`src/rtl/serial_word_feeder_if.sv`:
```
`default_nettype none
// ============================================================================
// Module      : serial_word_feeder_if
// Description : Parallel-in handshake and serial-out frame bundle for the
//               serial word feeder. The master side supplies words and
//               consumes the serial stream. The slave side is the feeder.
// Revision    : 1.0  initial release
// ============================================================================
interface serial_word_feeder_if #(
  parameter int WIDTH = 6
);
  logic [WIDTH-1:0] in_data;
  logic             in_valid;
  logic             in_ready;
  logic             out;
  logic             out_valid;
  logic             out_first;
  logic             out_last;

  modport master (
    output in_data, in_valid,
    input  in_ready, out, out_valid, out_first, out_last
  );

  modport slave (
    input  in_data, in_valid,
    output in_ready, out, out_valid, out_first, out_last
  );
endinterface
`default_nettype wire

```
`src/rtl/serial_word_feeder.sv`:
```
`default_nettype none
// ============================================================================
// Module      : serial_word_feeder
// Description : Accepts a parallel operand word and shifts it out LSB first,
//               one bit per clock. Each frame is the word followed by GUARD
//               extension bits, and frames are separated by GAP idle cycles.
//               First and last frame markers travel with the data.
// Revision    : 1.0  initial release
// ============================================================================
module serial_word_feeder #(
  parameter int WIDTH  = 6,
  parameter int GUARD  = 3,
  parameter int GAP    = 2,
  parameter int SIGNED = 0
) (
  input  logic                 clk,
  input  logic                 reset,
  serial_word_feeder_if.slave  feed
);

  localparam int FRAME = WIDTH + GUARD;
  localparam int BCW   = (FRAME > 1) ? $clog2(FRAME) : 1;
  localparam int GCW   = (GAP > 1) ? $clog2(GAP) : 1;
  localparam logic [BCW-1:0] LAST_BIT = BCW'(FRAME - 1);
  localparam logic [GCW-1:0] LAST_GAP = GCW'((GAP > 0) ? GAP - 1 : 0);

  typedef enum logic [1:0] {
    ST_IDLE  = 2'd0,
    ST_SHIFT = 2'd1,
    ST_GAP   = 2'd2
  } state_t;

  state_t           state_q;
  logic [FRAME-1:0] sr_q;
  logic [BCW-1:0]   bit_cnt_q;
  logic [GCW-1:0]   gap_cnt_q;
  logic             out_q;
  logic             out_valid_q;
  logic             out_first_q;
  logic             out_last_q;

  logic             ext_bit;
  logic [FRAME-1:0] load_word;
  logic [FRAME-1:0] sr_shift;
  logic             ready;
  logic             accept;

  // The guard bits carry either zero or the operand's sign bit.
  assign ext_bit = (SIGNED != 0) ? feed.in_data[WIDTH-1] : 1'b0;

  generate
    if (GUARD > 0) begin : g_guard
      assign load_word = {{GUARD{ext_bit}}, feed.in_data};
    end else begin : g_no_guard
      assign load_word = feed.in_data;
    end
  endgenerate

  // sr_q[0] is always the bit currently on the line, so the next bit is
  // bit 0 of the shifted register.
  assign sr_shift = sr_q >> 1;

  // Ready exactly on the cycle before a new frame may begin, and never while
  // reset is held.
  always_comb begin
    ready = 1'b0;
    if (reset) begin
      case (state_q)
        ST_IDLE:  ready = 1'b1;
        ST_GAP:   ready = (gap_cnt_q == LAST_GAP);
        ST_SHIFT: ready = (GAP == 0) && (bit_cnt_q == LAST_BIT);
        default:  ready = 1'b0;
      endcase
    end
  end

  assign accept = feed.in_valid & ready;

  // Frame sequencing FSM with registered serial outputs.
  always_ff @(posedge clk or negedge reset) begin
    if (!reset) begin
      state_q     <= ST_IDLE;
      sr_q        <= '0;
      bit_cnt_q   <= '0;
      gap_cnt_q   <= '0;
      out_q       <= 1'b0;
      out_valid_q <= 1'b0;
      out_first_q <= 1'b0;
      out_last_q  <= 1'b0;
    end else if (accept) begin
      // An accept can only happen at a frame boundary, so it always loads.
      state_q     <= ST_SHIFT;
      sr_q        <= load_word;
      bit_cnt_q   <= '0;
      gap_cnt_q   <= '0;
      out_q       <= load_word[0];
      out_valid_q <= 1'b1;
      out_first_q <= 1'b1;
      out_last_q  <= (FRAME == 1);
    end else begin
      case (state_q)
        ST_SHIFT: begin
          if (bit_cnt_q != LAST_BIT) begin
            sr_q        <= sr_shift;
            bit_cnt_q   <= bit_cnt_q + BCW'(1);
            out_q       <= sr_shift[0];
            out_first_q <= 1'b0;
            out_last_q  <= ((bit_cnt_q + BCW'(1)) == LAST_BIT);
          end else begin
            state_q     <= (GAP > 0) ? ST_GAP : ST_IDLE;
            sr_q        <= '0;
            gap_cnt_q   <= '0;
            out_q       <= 1'b0;
            out_valid_q <= 1'b0;
            out_first_q <= 1'b0;
            out_last_q  <= 1'b0;
          end
        end
        ST_GAP: begin
          if (gap_cnt_q != LAST_GAP) begin
            gap_cnt_q <= gap_cnt_q + GCW'(1);
          end else begin
            state_q   <= ST_IDLE;
            gap_cnt_q <= '0;
          end
        end
        default: begin
          state_q     <= ST_IDLE;
          out_q       <= 1'b0;
          out_valid_q <= 1'b0;
          out_first_q <= 1'b0;
          out_last_q  <= 1'b0;
        end
      endcase
    end
  end

  assign feed.in_ready  = ready;
  assign feed.out       = out_q;
  assign feed.out_valid = out_valid_q;
  assign feed.out_first = out_first_q;
  assign feed.out_last  = out_last_q;

endmodule
`default_nettype wire

```
`src/flat_wrapper.sv`:
```
// flat-port wrapper written by rule: the top's interface ports become plain ports
module serial_word_feeder_flat 
#(
  parameter int WIDTH  = 6,
  parameter int GUARD  = 3,
  parameter int GAP    = 2,
  parameter int SIGNED = 0
)
  (clk, reset, feed_in_data, feed_in_valid, feed_in_ready, feed_out, feed_out_valid, feed_out_first, feed_out_last);
  serial_word_feeder_if #(.WIDTH(WIDTH)) feed_i ();
  input  logic clk;
  input  logic reset;
  input wire logic [$bits(feed_i.in_data)-1:0] feed_in_data;
  input wire logic [$bits(feed_i.in_valid)-1:0] feed_in_valid;
  output wire logic [$bits(feed_i.in_ready)-1:0] feed_in_ready;
  output wire logic [$bits(feed_i.out)-1:0] feed_out;
  output wire logic [$bits(feed_i.out_valid)-1:0] feed_out_valid;
  output wire logic [$bits(feed_i.out_first)-1:0] feed_out_first;
  output wire logic [$bits(feed_i.out_last)-1:0] feed_out_last;
  assign feed_i.in_data = feed_in_data;
  assign feed_i.in_valid = feed_in_valid;
  assign feed_in_ready = feed_i.in_ready;
  assign feed_out = feed_i.out;
  assign feed_out_valid = feed_i.out_valid;
  assign feed_out_first = feed_i.out_first;
  assign feed_out_last = feed_i.out_last;
  serial_word_feeder #(.WIDTH(WIDTH), .GUARD(GUARD), .GAP(GAP), .SIGNED(SIGNED)) u_core (.clk(clk), .reset(reset), .feed(feed_i));
endmodule
```
`config.mk`:
```
export PLATFORM = ihp-sg13g2
export DESIGN_NAME = serial_word_feeder_flat
export DESIGN_NICKNAME = d
export VERILOG_FILES = /design/src/rtl/serial_word_feeder_if.sv /design/src/rtl/serial_word_feeder.sv /design/src/flat_wrapper.sv
export SDC_FILE = /design/constraint.sdc
export NUM_CORES = 1
export LEC_CHECK = 0
export BUFFER_PORTS_ARGS = -buffer_cell sg13g2_buf_4
export CAP_MARGIN = 10
export CORE_AREA = 20 20 83 86
export DETAILED_ROUTE_END_ITERATION = 8
export DIE_AREA = 0 0 103 106
export GPL_ROUTABILITY_DRIVEN = 0
export SLEW_MARGIN = 10
export SYNTH_ARGS = -nofsm -noshare
export SYNTH_HDL_FRONTEND = slang
export SYNTH_SLANG_ARGS = --single-unit
```
`constraint.sdc`:
```
create_clock -name clk -period 2.6 [get_ports clk]
set_input_delay 0.39 -clock clk [delete_from_list [all_inputs] [get_ports clk]]
set_output_delay 0.39 -clock clk [all_outputs]
set_load 0.005 [all_outputs]
```
Word-level counts from Yosys, hierarchy flattened
Cells that the tools add are included.

Bits in registers: 20. Input port bits: 9. Output and inout bits: 5. Word-level logic and storage cells: 52.

Add/sub/neg operators: 2. Equality and inequality tests: 7. Muxes and demuxes: 26. Bitwise gates (word level): 1. Reduce and logical (&&, ||, !) cells: 8.

Operators by type and width (number): $mux W9 (2); $mux W4 (3); $mux W1 (11); $pmux W1 S2 (5); $mux W8 (1); $reduce_and A2 Y1 (4); $mux W2 (3); $add A4 B1 Y4 const B (1); $eq A4 B4 Y1 const B (1); $ne A4 B4 Y1 const B (1); $pmux W2 S2 (1); $reduce_bool A2 Y1 (2); $ne A3 B1 Y1 const B (1); $ne A3 B2 Y1 const B (1); $reduce_bool A3 Y1 (1); $eq A2 B1 Y1 const B (1); $eq A2 B2 Y1 const B (1); $logic_not A2 Y1 (1); $ne A2 B1 Y1 const B (1); $add A1 B1 Y1 const B (1); $and A1 B1 Y1 (1).

Depth between registers and ports, before layout
Gate-level depths: netlist of the first run.

Depth in word-level cells: 6. Gate-level depth with buffers: 5. Depth with buffers taken out: 4.

Worst setup path before layout of the first run
No wires, ideal clock.

Path type: input to register. Start: in reset. End: reg u_core.out_last_q, in the netlist u_core.feed.out_last. Setup time: 0.123 ns. Arrival: 0.769 ns. Required time: 2.477 ns. Path slack: 1.708 ns. Stages on the path: 4. Buffers on the path: 1. Path through: and4_1 buf_8 nand3b_1 o21ai_1.

Word-level cells in the longest chain between the ends: 3. Elaborated cells on any way between the ends: 4. Those cells by class: 1 x eq/ne; 2 x mux; 1 x bitwise.

RTL lines: from (decl) (line flat_wrapper.sv:12) `input logic reset;`; $mux W1 * (line serial_word_feeder.sv:67) `if (reset) begin`; $and A1 B1 Y1 * (line serial_word_feeder.sv:77) `assign accept = feed.in_valid & ready;`; $ne A2 B1 Y1 (no line) or $mux W1 (tied branches); to (signal assigned) (line serial_word_feeder.sv:99) `out_last_q <= (FRAME == 1);`; to (signal assigned) (line serial_word_feeder.sv:108) `out_last_q <= ((bit_cnt_q + BCW'(1)) == LAST_BIT);`; to (decl) (line serial_word_feeder.sv:40) `logic out_last_q;`.

Every way passes the cells marked *; elsewhere a longest branch is shown, timed or not. A chain may end at the register's enable or synchronous reset.

Worst setup path in the final report of the first run
Start: reg u_core.gap_cnt_q. End: reg u_core.sr_q[3].

Word-level cells in the longest chain between the ends: 4. Elaborated cells on any way between the ends: 5. Those cells by class: 3 x mux; 1 x bitwise; 1 x reduce/logical.

RTL lines: from (decl) (line serial_word_feeder.sv:36) `logic [GCW-1:0] gap_cnt_q;`; from (signal assigned) (line serial_word_feeder.sv:121) `gap_cnt_q <= gap_cnt_q + GCW'(1);`; $pmux W1 S2 * (line serial_word_feeder.sv:68) `case (state_q)`; $mux W1 * (line serial_word_feeder.sv:67); $and A1 B1 Y1 * (line serial_word_feeder.sv:77); $mux W9 or $reduce_bool A2 Y1 (tied branches); to (signal assigned) (line serial_word_feeder.sv:93) `sr_q <= load_word;`; to (signal assigned) (line serial_word_feeder.sv:104) `sr_q <= sr_shift;`; to (decl) (line serial_word_feeder.sv:34) `logic [FRAME-1:0] sr_q;`.

Marks and branches as above.

==> results of run 1 <==
-- cell families (layout without fill, tap and decap cells) --
group,after synthesis,count (layout),share of synthesized area
AOI/OAI and AO/OA,18,18,0.1463
buffers and inverters,8,29,0.04787
and+or+nand+nor,28,28,0.1888
DFF,16,16,0.5745
xor gates and xnor gates,4,4,0.04255
-- critical path: stages (launching register included) --
cell and delay (ps):
dfrbpq_1 220, nand2b_1 100, and4_1 250, buf_1 180, buf_1 180, a221oi_1 70, a21oi_1 80
-- synthesized netlist by cell type --
cell type / count
a21o_1: 1
nor2b_2: 1
dfrbpq_1: 16
xnor2_1: 1
a21oi_1: 6
nand3b_1: 1
nand2b_1: 3
a21oi_2: 2
and4_1: 1
xor2_1: 3
and3_1: 1
nor2b_1: 3
buf_2: 1
a221oi_1: 4
nand4_1: 1
nand2_1: 8
nand2b_2: 1
nand3_1: 2
nor3_1: 1
or2_2: 1
inv_1: 6
nor2_1: 4
buf_8: 1
o21ai_1: 5
-- sequential cells by signal, summed over array words and instances, names as in the netlist --
name                   cells
u_core.feed.out_first      1
u_core.feed.out_last       1
u_core.gap_cnt_q           1
u_core.feed.out            1
u_core.feed.out_valid      1
u_core.bit_cnt_q           4
u_core.state_q             2
u_core.sr_q                5
-- final cells by class --
class | instances | area, um^2
Multi-Input combinational cell | 50 | 515.3
Sequential cell | 16 | 783.8
Inverter | 6 | 32.66
Fill cell | 238 | 2172
Timing Repair Buffer | 18 | 225.0
Clock buffer | 5 | 45.36
-- routing by layer --
layer   wire length [um]  vias up  GRT usage  share of wire
Metal5                 0        -          0              0
Metal4                23        0          0          0.011
Metal3              1128        6    0.05859           0.52
Metal2              1009      260    0.06575           0.47
Metal1                 -      308          -              -
-- worst max-delay path by stage --
stage                           endpoint              from
finish                    u_core.sr_q[3]  u_core.gap_cnt_q
global route              u_core.sr_q[2]  u_core.gap_cnt_q
CTS                       u_core.sr_q[2]  u_core.gap_cnt_q
detailed placement        u_core.sr_q[2]             reset
global placement          u_core.sr_q[2]             reset
floorplan           u_core.feed.out_last             reset
-- power by group --
part	internal [mW]	switching [mW]
registers	0.466	0.0508
clock network	0.0380	0.0502
logic	0.112	0.104
total	0.616	0.205
==> flow_metrics.py, run 1 <==
metrics = {
    "sta": {
        "tightest_slew_ps": 219.3,
        "drv_fanout": 0,
        "clock_skew_ps": 5.160,
        "fmaxAchievable_ghz": 0.8261,
        "finalSetupViolCount": 0,
        "period_share": 0.4656,
        "rsz0062_at_grt": "false",
        "relSlewSlack": 0.9125,
        "finalHoldViolations": 0,
        "fin_ws_ps": 1390,
        "setup_tns_ps": 0,
        "period_minus_slack_ps": 1210,
        "holdWs_ps": 306.0,
        "final_max_slew_viol_count": 0,
    },
    "min_path": {
        "hold_path_depth": 2,
        "hp-start": "u_core.sr_q[5]",
        "worst_hold_path_type": "flip-flop to flip-flop",
        "holdPathEnd": "u_core.sr_q[5]",
    },
    "setup_path": {
        "crit_arrival_ps": 1260,
        "rr_endpoint": "u_core.sr_q[3]",
        "critPathMaxFanout": 8,
        "path_class": "flip-flop to flip-flop",
        "cp.required_ps": 2650,
        "r2r_setup_slack_ps": 1390,
        "worst_setup_path_start_kind": "flip-flop",
        "end_kind": "flip-flop",
        "reg2reg_depth": 6,
        "reg2reg_from": "u_core.gap_cnt_q",
    },
    "power": {
        "p_leak_nw": 142.1,
        "power_mw": 0.8204,
        "peakVddDrop_mv": 4.807,
        "p_per_area_mw_per_mm2": 512.1,
    },
    "layout": {
        "drive_gt1_frac": 0.2421,
        "nNetsFinal": 106,
        "final_common_cell": "dfrbpq_1",
        "syn_to_final_growth_pct": 17.42,
        "diodes": 0,
        "final_cells": 95,
        "final_cell_mix": "dfrbpq_1, buf_4, nand2_1, inv_1, a21oi_1",
        "final_core_util": 0.4245,
        "postLayoutCellArea_mm2": 0.001602,
    },
    "clock_tree": {
        "clkTransAtPathRegs_ps": 50,
        "cts_buffers": 5,
        "hold_buffers": 0,
        "cts_tree": "done",
        "cts_sinks": 16,
        "cts_htree_levels": 2,
        "postCtsSetupBuffers": 0,
        "clkLatencyLatePin_ps": 180,
        "clock-root-buffer": "buf_2",
        "clock_path_buffers": 2,
        "cts_resized": 0,
    },
    "status": {
        "status": "finished clean",
    },
    "drt": {
        "vias": 574,
        "drc_errors": 0,
        "drtIter0Drc": 17,
        "drt-vias-per-instance": 6.042,
        "wirelength_um": 2162,
        "ant_nets": 0,
        "first_pass_iters": 4,
        "routedWlPerCell_um": 22.76,
    },
    "floorplan": {
        "dieWidth_um": 103,
        "core_area_mm2": 0.003774,
        "io_pins": 14,
        "start_util": 0.3615,
        "tap-cell-count": 0,
        "die-area_mm2": 0.01092,
        "std_cell_rows": 16,
        "die-height_um": 106,
    },
    "global_routing": {
        "grt_util_all_layers": 0.03092,
        "grt_pass1_vias": 585,
        "antenna_found_initial": 0,
        "grt_overflow": 0,
        "grt_max_degree": 9,
        "grt_pass1_wl_um": 3448,
    },
    "logic_synthesis": {
        "syn_nets": 83,
        "synth_top_area_cell": "dfrbpq_1",
        "avgSynthCellArea_um2": 18.44,
        "synth_top_cell_area_share": 0.5745,
        "synth_area_mm2": 0.001364,
        "ys_warn_count": 1,
        "ys_ff_latch": 16,
        "synth.area.top_cells": "dfrbpq_1, a221oi_1, nand2_1, a21oi_1, o21ai_1",
        "ys_types": 24,
        "synth_cells": 74,
        "synth-seq-area-share": 0.5745,
    },
    "placed_design": {
        "io_buffers": 13,
        "placed_cells": 90,
        "place_ws_ps": 1234,
        "dpl.hpwl_um": 1688,
        "post_dp_cell_area_mm2": 0.001557,
    },
    "flow_run": {
        "max_cap_viol_count": 0,
    },
}
No activity file was read; power rests on OpenSTA's default activity.
==> run 2: changes to the inputs <==
Clock period 2.6 ns to 1.3 ns, I/O delays scaled along.
==> flow_metrics.py, run 2 (synthesized netlist as in run 1, its figures left out) <==
metrics = {
    "layout": {
        "final_common_cell": "dfrbpq_1",
        "reg_top3": "u_core.sr_q x5, u_core.bit_cnt_q x4, u_core.state_q x2",
        "largest_reg_flops": 5,
        "top_register": "u_core.sr_q",
        "syn_to_final_growth_pct": 19.81,
        "postLayoutCellArea_mm2": 0.001635,
        "final_cell_mix": "dfrbpq_1, buf_4, nand2_1, inv_1, a21oi_1",
        "nNetsFinal": 106,
        "drive_gt1_frac": 0.2632,
        "nFillCells": 235,
        "diodes": 0,
    },
    "drt": {
        "wirelength_um": 2272,
        "drtIter0Drc": 28,
        "ant_nets": 0,
        "first_pass_iters": 3,
        "drc_errors": 0,
        "drt-vias-per-instance": 5.947,
        "vias": 565,
        "routedWlPerCell_um": 23.92,
    },
    "sta": {
        "clock_skew_ps": 3.462,
        "rsz0062_at_grt": "false",
        "period_share": 0.8057,
        "period_minus_slack_ps": 1047,
        "finalHoldViolations": 0,
        "fmaxAchievable_ghz": 0.9547,
        "tightest_slew_ps": 242.0,
        "final_max_slew_viol_count": 0,
        "drv_fanout": 0,
        "relSlewSlack": 0.9035,
        "holdWs_ps": 176.3,
        "finalSetupViolCount": 0,
        "setup_tns_ps": 0,
    },
    "power": {
        "p_per_area_mw_per_mm2": 1021,
        "p_leak_nw": 141.8,
        "peakVddDrop_mv": 5.484,
    },
    "setup_path": {
        "end_kind": "flip-flop",
        "worst_setup_path_start_kind": "flip-flop",
        "path_class": "flip-flop to flip-flop",
        "cp.required_ps": 1360,
        "crit_arrival_ps": 1100,
        "critPathMaxFanout": 8,
    },
    "global_routing": {
        "grt_max_degree": 9,
        "grt_util_all_layers": 0.03285,
        "antenna_found_initial": 0,
        "grt_overflow": 0,
        "grt_pass1_vias": 652,
        "grt_pass1_wl_um": 3794,
    },
    "floorplan": {
        "dieWidth_um": 103,
        "die-area_mm2": 0.01092,
        "die-height_um": 106,
        "tap-cell-count": 0,
        "start_util": 0.3615,
        "io_pins": 14,
        "std_cell_rows": 16,
        "core_area_mm2": 0.003774,
    },
    "status": {
        "status": "finished clean",
    },
    "clock_tree": {
        "clock_path_buffers": 2,
        "cts_tree": "done",
        "clkLatencyLatePin_ps": 180,
        "cts_htree_levels": 2,
        "hold_buffers": 0,
        "cts_resized": 0,
        "clock-root-buffer": "buf_2",
        "cts_sinks": 16,
        "postCtsSetupBuffers": 0,
        "clkTransAtPathRegs_ps": 50,
        "cts_buffers": 5,
    },
    "min_path": {
        "worst_hold_path_type": "input pin to flip-flop",
    },
    "placed_design": {
        "dpl.hpwl_um": 1752,
        "io_buffers": 13,
        "post_dp_cell_area_mm2": 0.001589,
    },
    "flow_run": {
        "max_cap_viol_count": 0,
    },
}
run 2: cell count changes in the layout (fill, tap and decap cells not counted):
cell   previous run  this run
buf_1             5         3
buf_8             0         2
run 2: worst max-delay path, cell delays in order, from the launching register on:
cell and delay, ps:
dfrbpq_1 220, nand2b_1 90, and4_1 280, buf_8 130
buf_8 80, a221oi_1 40, a21oi_1 70
run 2: power breakdown:
part	total, mW	switching (mW)	internal (mW)
Sequential	1.04	0.0991	0.939
Clock	0.177	0.102	0.0759
Combinational	0.455	0.211	0.244
run 2: metrics by stage:
| step | total power, mW | cells | worst slack (ps) | utilization |
|---|---|---|---|---|
| finish | 1.670 | 95 | 252.5 | 0.4332 |
| global route | 1.768 | 95 | 174.8 | 0.4332 |
| CTS | 1.683 | 95 | 240.3 | 0.4332 |
| global placement | 1.495 | 90 | 252.0 | 0.4212 |
| floorplan | 1.334 | 74 | 479.0 | - |
| detailed placement | 1.506 | 90 | 262.9 | 0.4212 |
run 2: final timing paths:
kind / start / endpoint / slack [ps] / depth (start not counted)
max: u_core.gap_cnt_q / u_core.sr_q[3] / 250 / 6
min: feed_in_data[2] / u_core.sr_q[2] / 180 / 3
max reg2reg: u_core.gap_cnt_q / u_core.sr_q[3] / 250 / 6
min reg2reg: u_core.sr_q[1] / u_core.feed.out / 290 / 2
max in group asynchronous: reset / u_core.sr_q[2] / 800 / 2
min in group asynchronous: reset / u_core.sr_q[4] / 200 / 1
run 2: cell type report:
type / count / area [um^2] / area share
Sequential cell: 16 / 783.8 / 0.4795
Multi-Input combinational cell: 50 / 515.3 / 0.3152
Clock buffer: 5 / 45.36 / 0.02775
Inverter: 6 / 32.66 / 0.01998
Timing Repair Buffer: 18 / 257.6 / 0.1576
run 2: layer usage:
metal   global-route usage  wire length [um]  vias to the layer above
Metal1                   -                 -                      310
Metal2             0.07862              1088                      247
Metal3             0.05596              1154                        8
Metal4                   0                30                        0
Metal5                   0                 0                        -
==> run 3: changes to the inputs <==
Clock period 1.3 ns to 0.9 ns, I/O delays scaled along.
==> flow_metrics.py, run 3 (synthesized netlist as in run 1, its figures left out) <==
metrics = {
    "drt": {
        "drt-vias-per-instance": 5.716,
        "drtIter0Drc": 43,
        "ant_nets": 0,
        "metal3WireLength_um": 1203,
        "vias": 623,
        "routedWlPerCell_um": 22.08,
        "routed-wl-metal4_um": 26,
        "wirelength_um": 2407,
        "drc_errors": 0,
        "first_pass_iters": 4,
        "drt-metal2-wl_um": 1177,
    },
    "global_routing": {
        "antenna_found_initial": 0,
        "grt_max_degree": 9,
        "grt_pass1_vias": 609,
        "grt_overflow": 0,
        "grt_pass1_wl_um": 3600,
        "grt_util_all_layers": 0.03208,
    },
    "power": {
        "peakVddDrop_mv": 22.73,
        "p_leak_nw": 134.8,
        "power_mw": 2.595,
        "p_per_area_mw_per_mm2": 1479,
    },
    "setup_path": {
        "r2r_setup_slack_ps": 30,
        "critPathMaxFanout": 8,
        "reg2reg_depth": 5,
        "cp.required_ps": 960,
        "crit_arrival_ps": 930,
        "critPathCapture": "u_core.sr_q[2]",
        "path_class": "flip-flop to flip-flop",
        "reg2reg_from": "u_core.state_q[1]",
        "end_kind": "flip-flop",
        "worst_setup_path_start_kind": "flip-flop",
        "rr_endpoint": "u_core.sr_q[2]",
        "critPathLaunch": "u_core.state_q[1]",
    },
    "floorplan": {
        "die-area_mm2": 0.01092,
        "dieWidth_um": 103,
        "io_pins": 14,
        "tap-cell-count": 0,
        "die-height_um": 106,
        "core_area_mm2": 0.003774,
        "std_cell_rows": 16,
        "start_util": 0.3615,
    },
    "placed_design": {
        "place_ws_ps": -41.52,
        "dpl.hpwl_um": 1805,
        "placed_cells": 100,
        "io_buffers": 13,
    },
    "layout": {
        "drive_gt1_frac": 0.3028,
        "seqCellArea_um2": 787.5,
        "reg_top3": "u_core.sr_q x5, u_core.bit_cnt_q x4, u_core.state_q x2",
        "multi_input_area_um2": 524.4,
        "syn_to_final_growth_pct": 28.59,
        "diodes": 0,
        "final_cells": 109,
        "final_core_util": 0.4649,
        "nFillCells": 234,
        "largest_reg_flops": 5,
        "nNetsFinal": 120,
        "top_register": "u_core.sr_q",
        "final_cell_mix": "buf_1, dfrbpq_1, buf_4, nand2_1, buf_2",
    },
    "sta": {
        "period_share": 0.9652,
        "fin_ws_ps": 31.35,
        "rsz0062_at_grt": "true",
        "finalHoldViolations": 0,
        "period_minus_slack_ps": 868.6,
        "holdWs_ps": 116.7,
        "tightest_slew_ps": 238.1,
        "clock_skew_ps": 3.343,
        "finalSetupViolCount": 0,
        "final_max_slew_viol_count": 0,
        "fmaxAchievable_ghz": 1.151,
        "relSlewSlack": 0.9050,
        "drv_fanout": 0,
    },
    "clock_tree": {
        "clock-root-buffer": "buf_2",
        "cts_tree": "done",
        "cts_htree_levels": 2,
        "clkLatencyLatePin_ps": 180,
        "clock_path_buffers": 2,
        "cts_sinks": 16,
        "clkTransAtPathRegs_ps": 40,
        "cts_buffers": 5,
        "hold_buffers": 0,
    },
    "flow_run": {
        "max_cap_viol_count": 0,
    },
    "status": {
        "status": "finished clean",
    },
    "min_path": {
        "worst_hold_path_type": "input pin to flip-flop",
    },
}
[run 3: area by class of cell]
class,instances,area share
clock buffer,5,0.02585
inverter,6,0.01861
multi-input combinational,50,0.2989
sequential,16,0.4488
timing repair buffer,32,0.2079
[run 3: through the flow]
step / TNS [ps] / area [um^2]
floorplan: 0 / 1364
global placement: -1.899 / 1647
detailed placement: -112.8 / 1647
CTS: 0 / 1700
global route: -34.91 / 1755
finish: 0 / 1755
[run 3: what timing repair did]
item	CTS	global route
gates resized for setup	2	8
setup endpoints to repair	6	9
setup buffers	0	4
pin swaps	1	3
[run 3: layer usage]
metal   part of all wire  GRT usage  vias to the layer above
Metal3              0.50    0.06024                        6
Metal2              0.49    0.06897                      281
Metal1                 -          -                      336
Metal5                 0          0                        -
Metal4             0.011          0                        0
[run 3: worst min-delay path by stage]
stage	cells past startpoint	from	endpoint
after detailed placement	2	u_core.sr_q[1]	u_core.feed.out
after global placement	2	u_core.sr_q[1]	u_core.feed.out
after floorplan	0	reset	u_core.bit_cnt_q[0]
after CTS	3	feed_in_data[3]	u_core.sr_q[3]
final	3	feed_in_data[1]	u_core.sr_q[1]
after global routing	3	feed_in_data[3]	u_core.sr_q[3]
[run 3: power breakdown]
group          internal [mW]  switching (mW)
clock network          0.109           0.141
logic                  0.470           0.397
registers               1.36           0.115
[run 3: critical path, cell delays in order, from the launching register on]
cell and delay, ps:
dfrbpq_2 210, nand2b_1 50, and4_2 240, buf_8 110, a221oi_1 50, a21oi_1 80
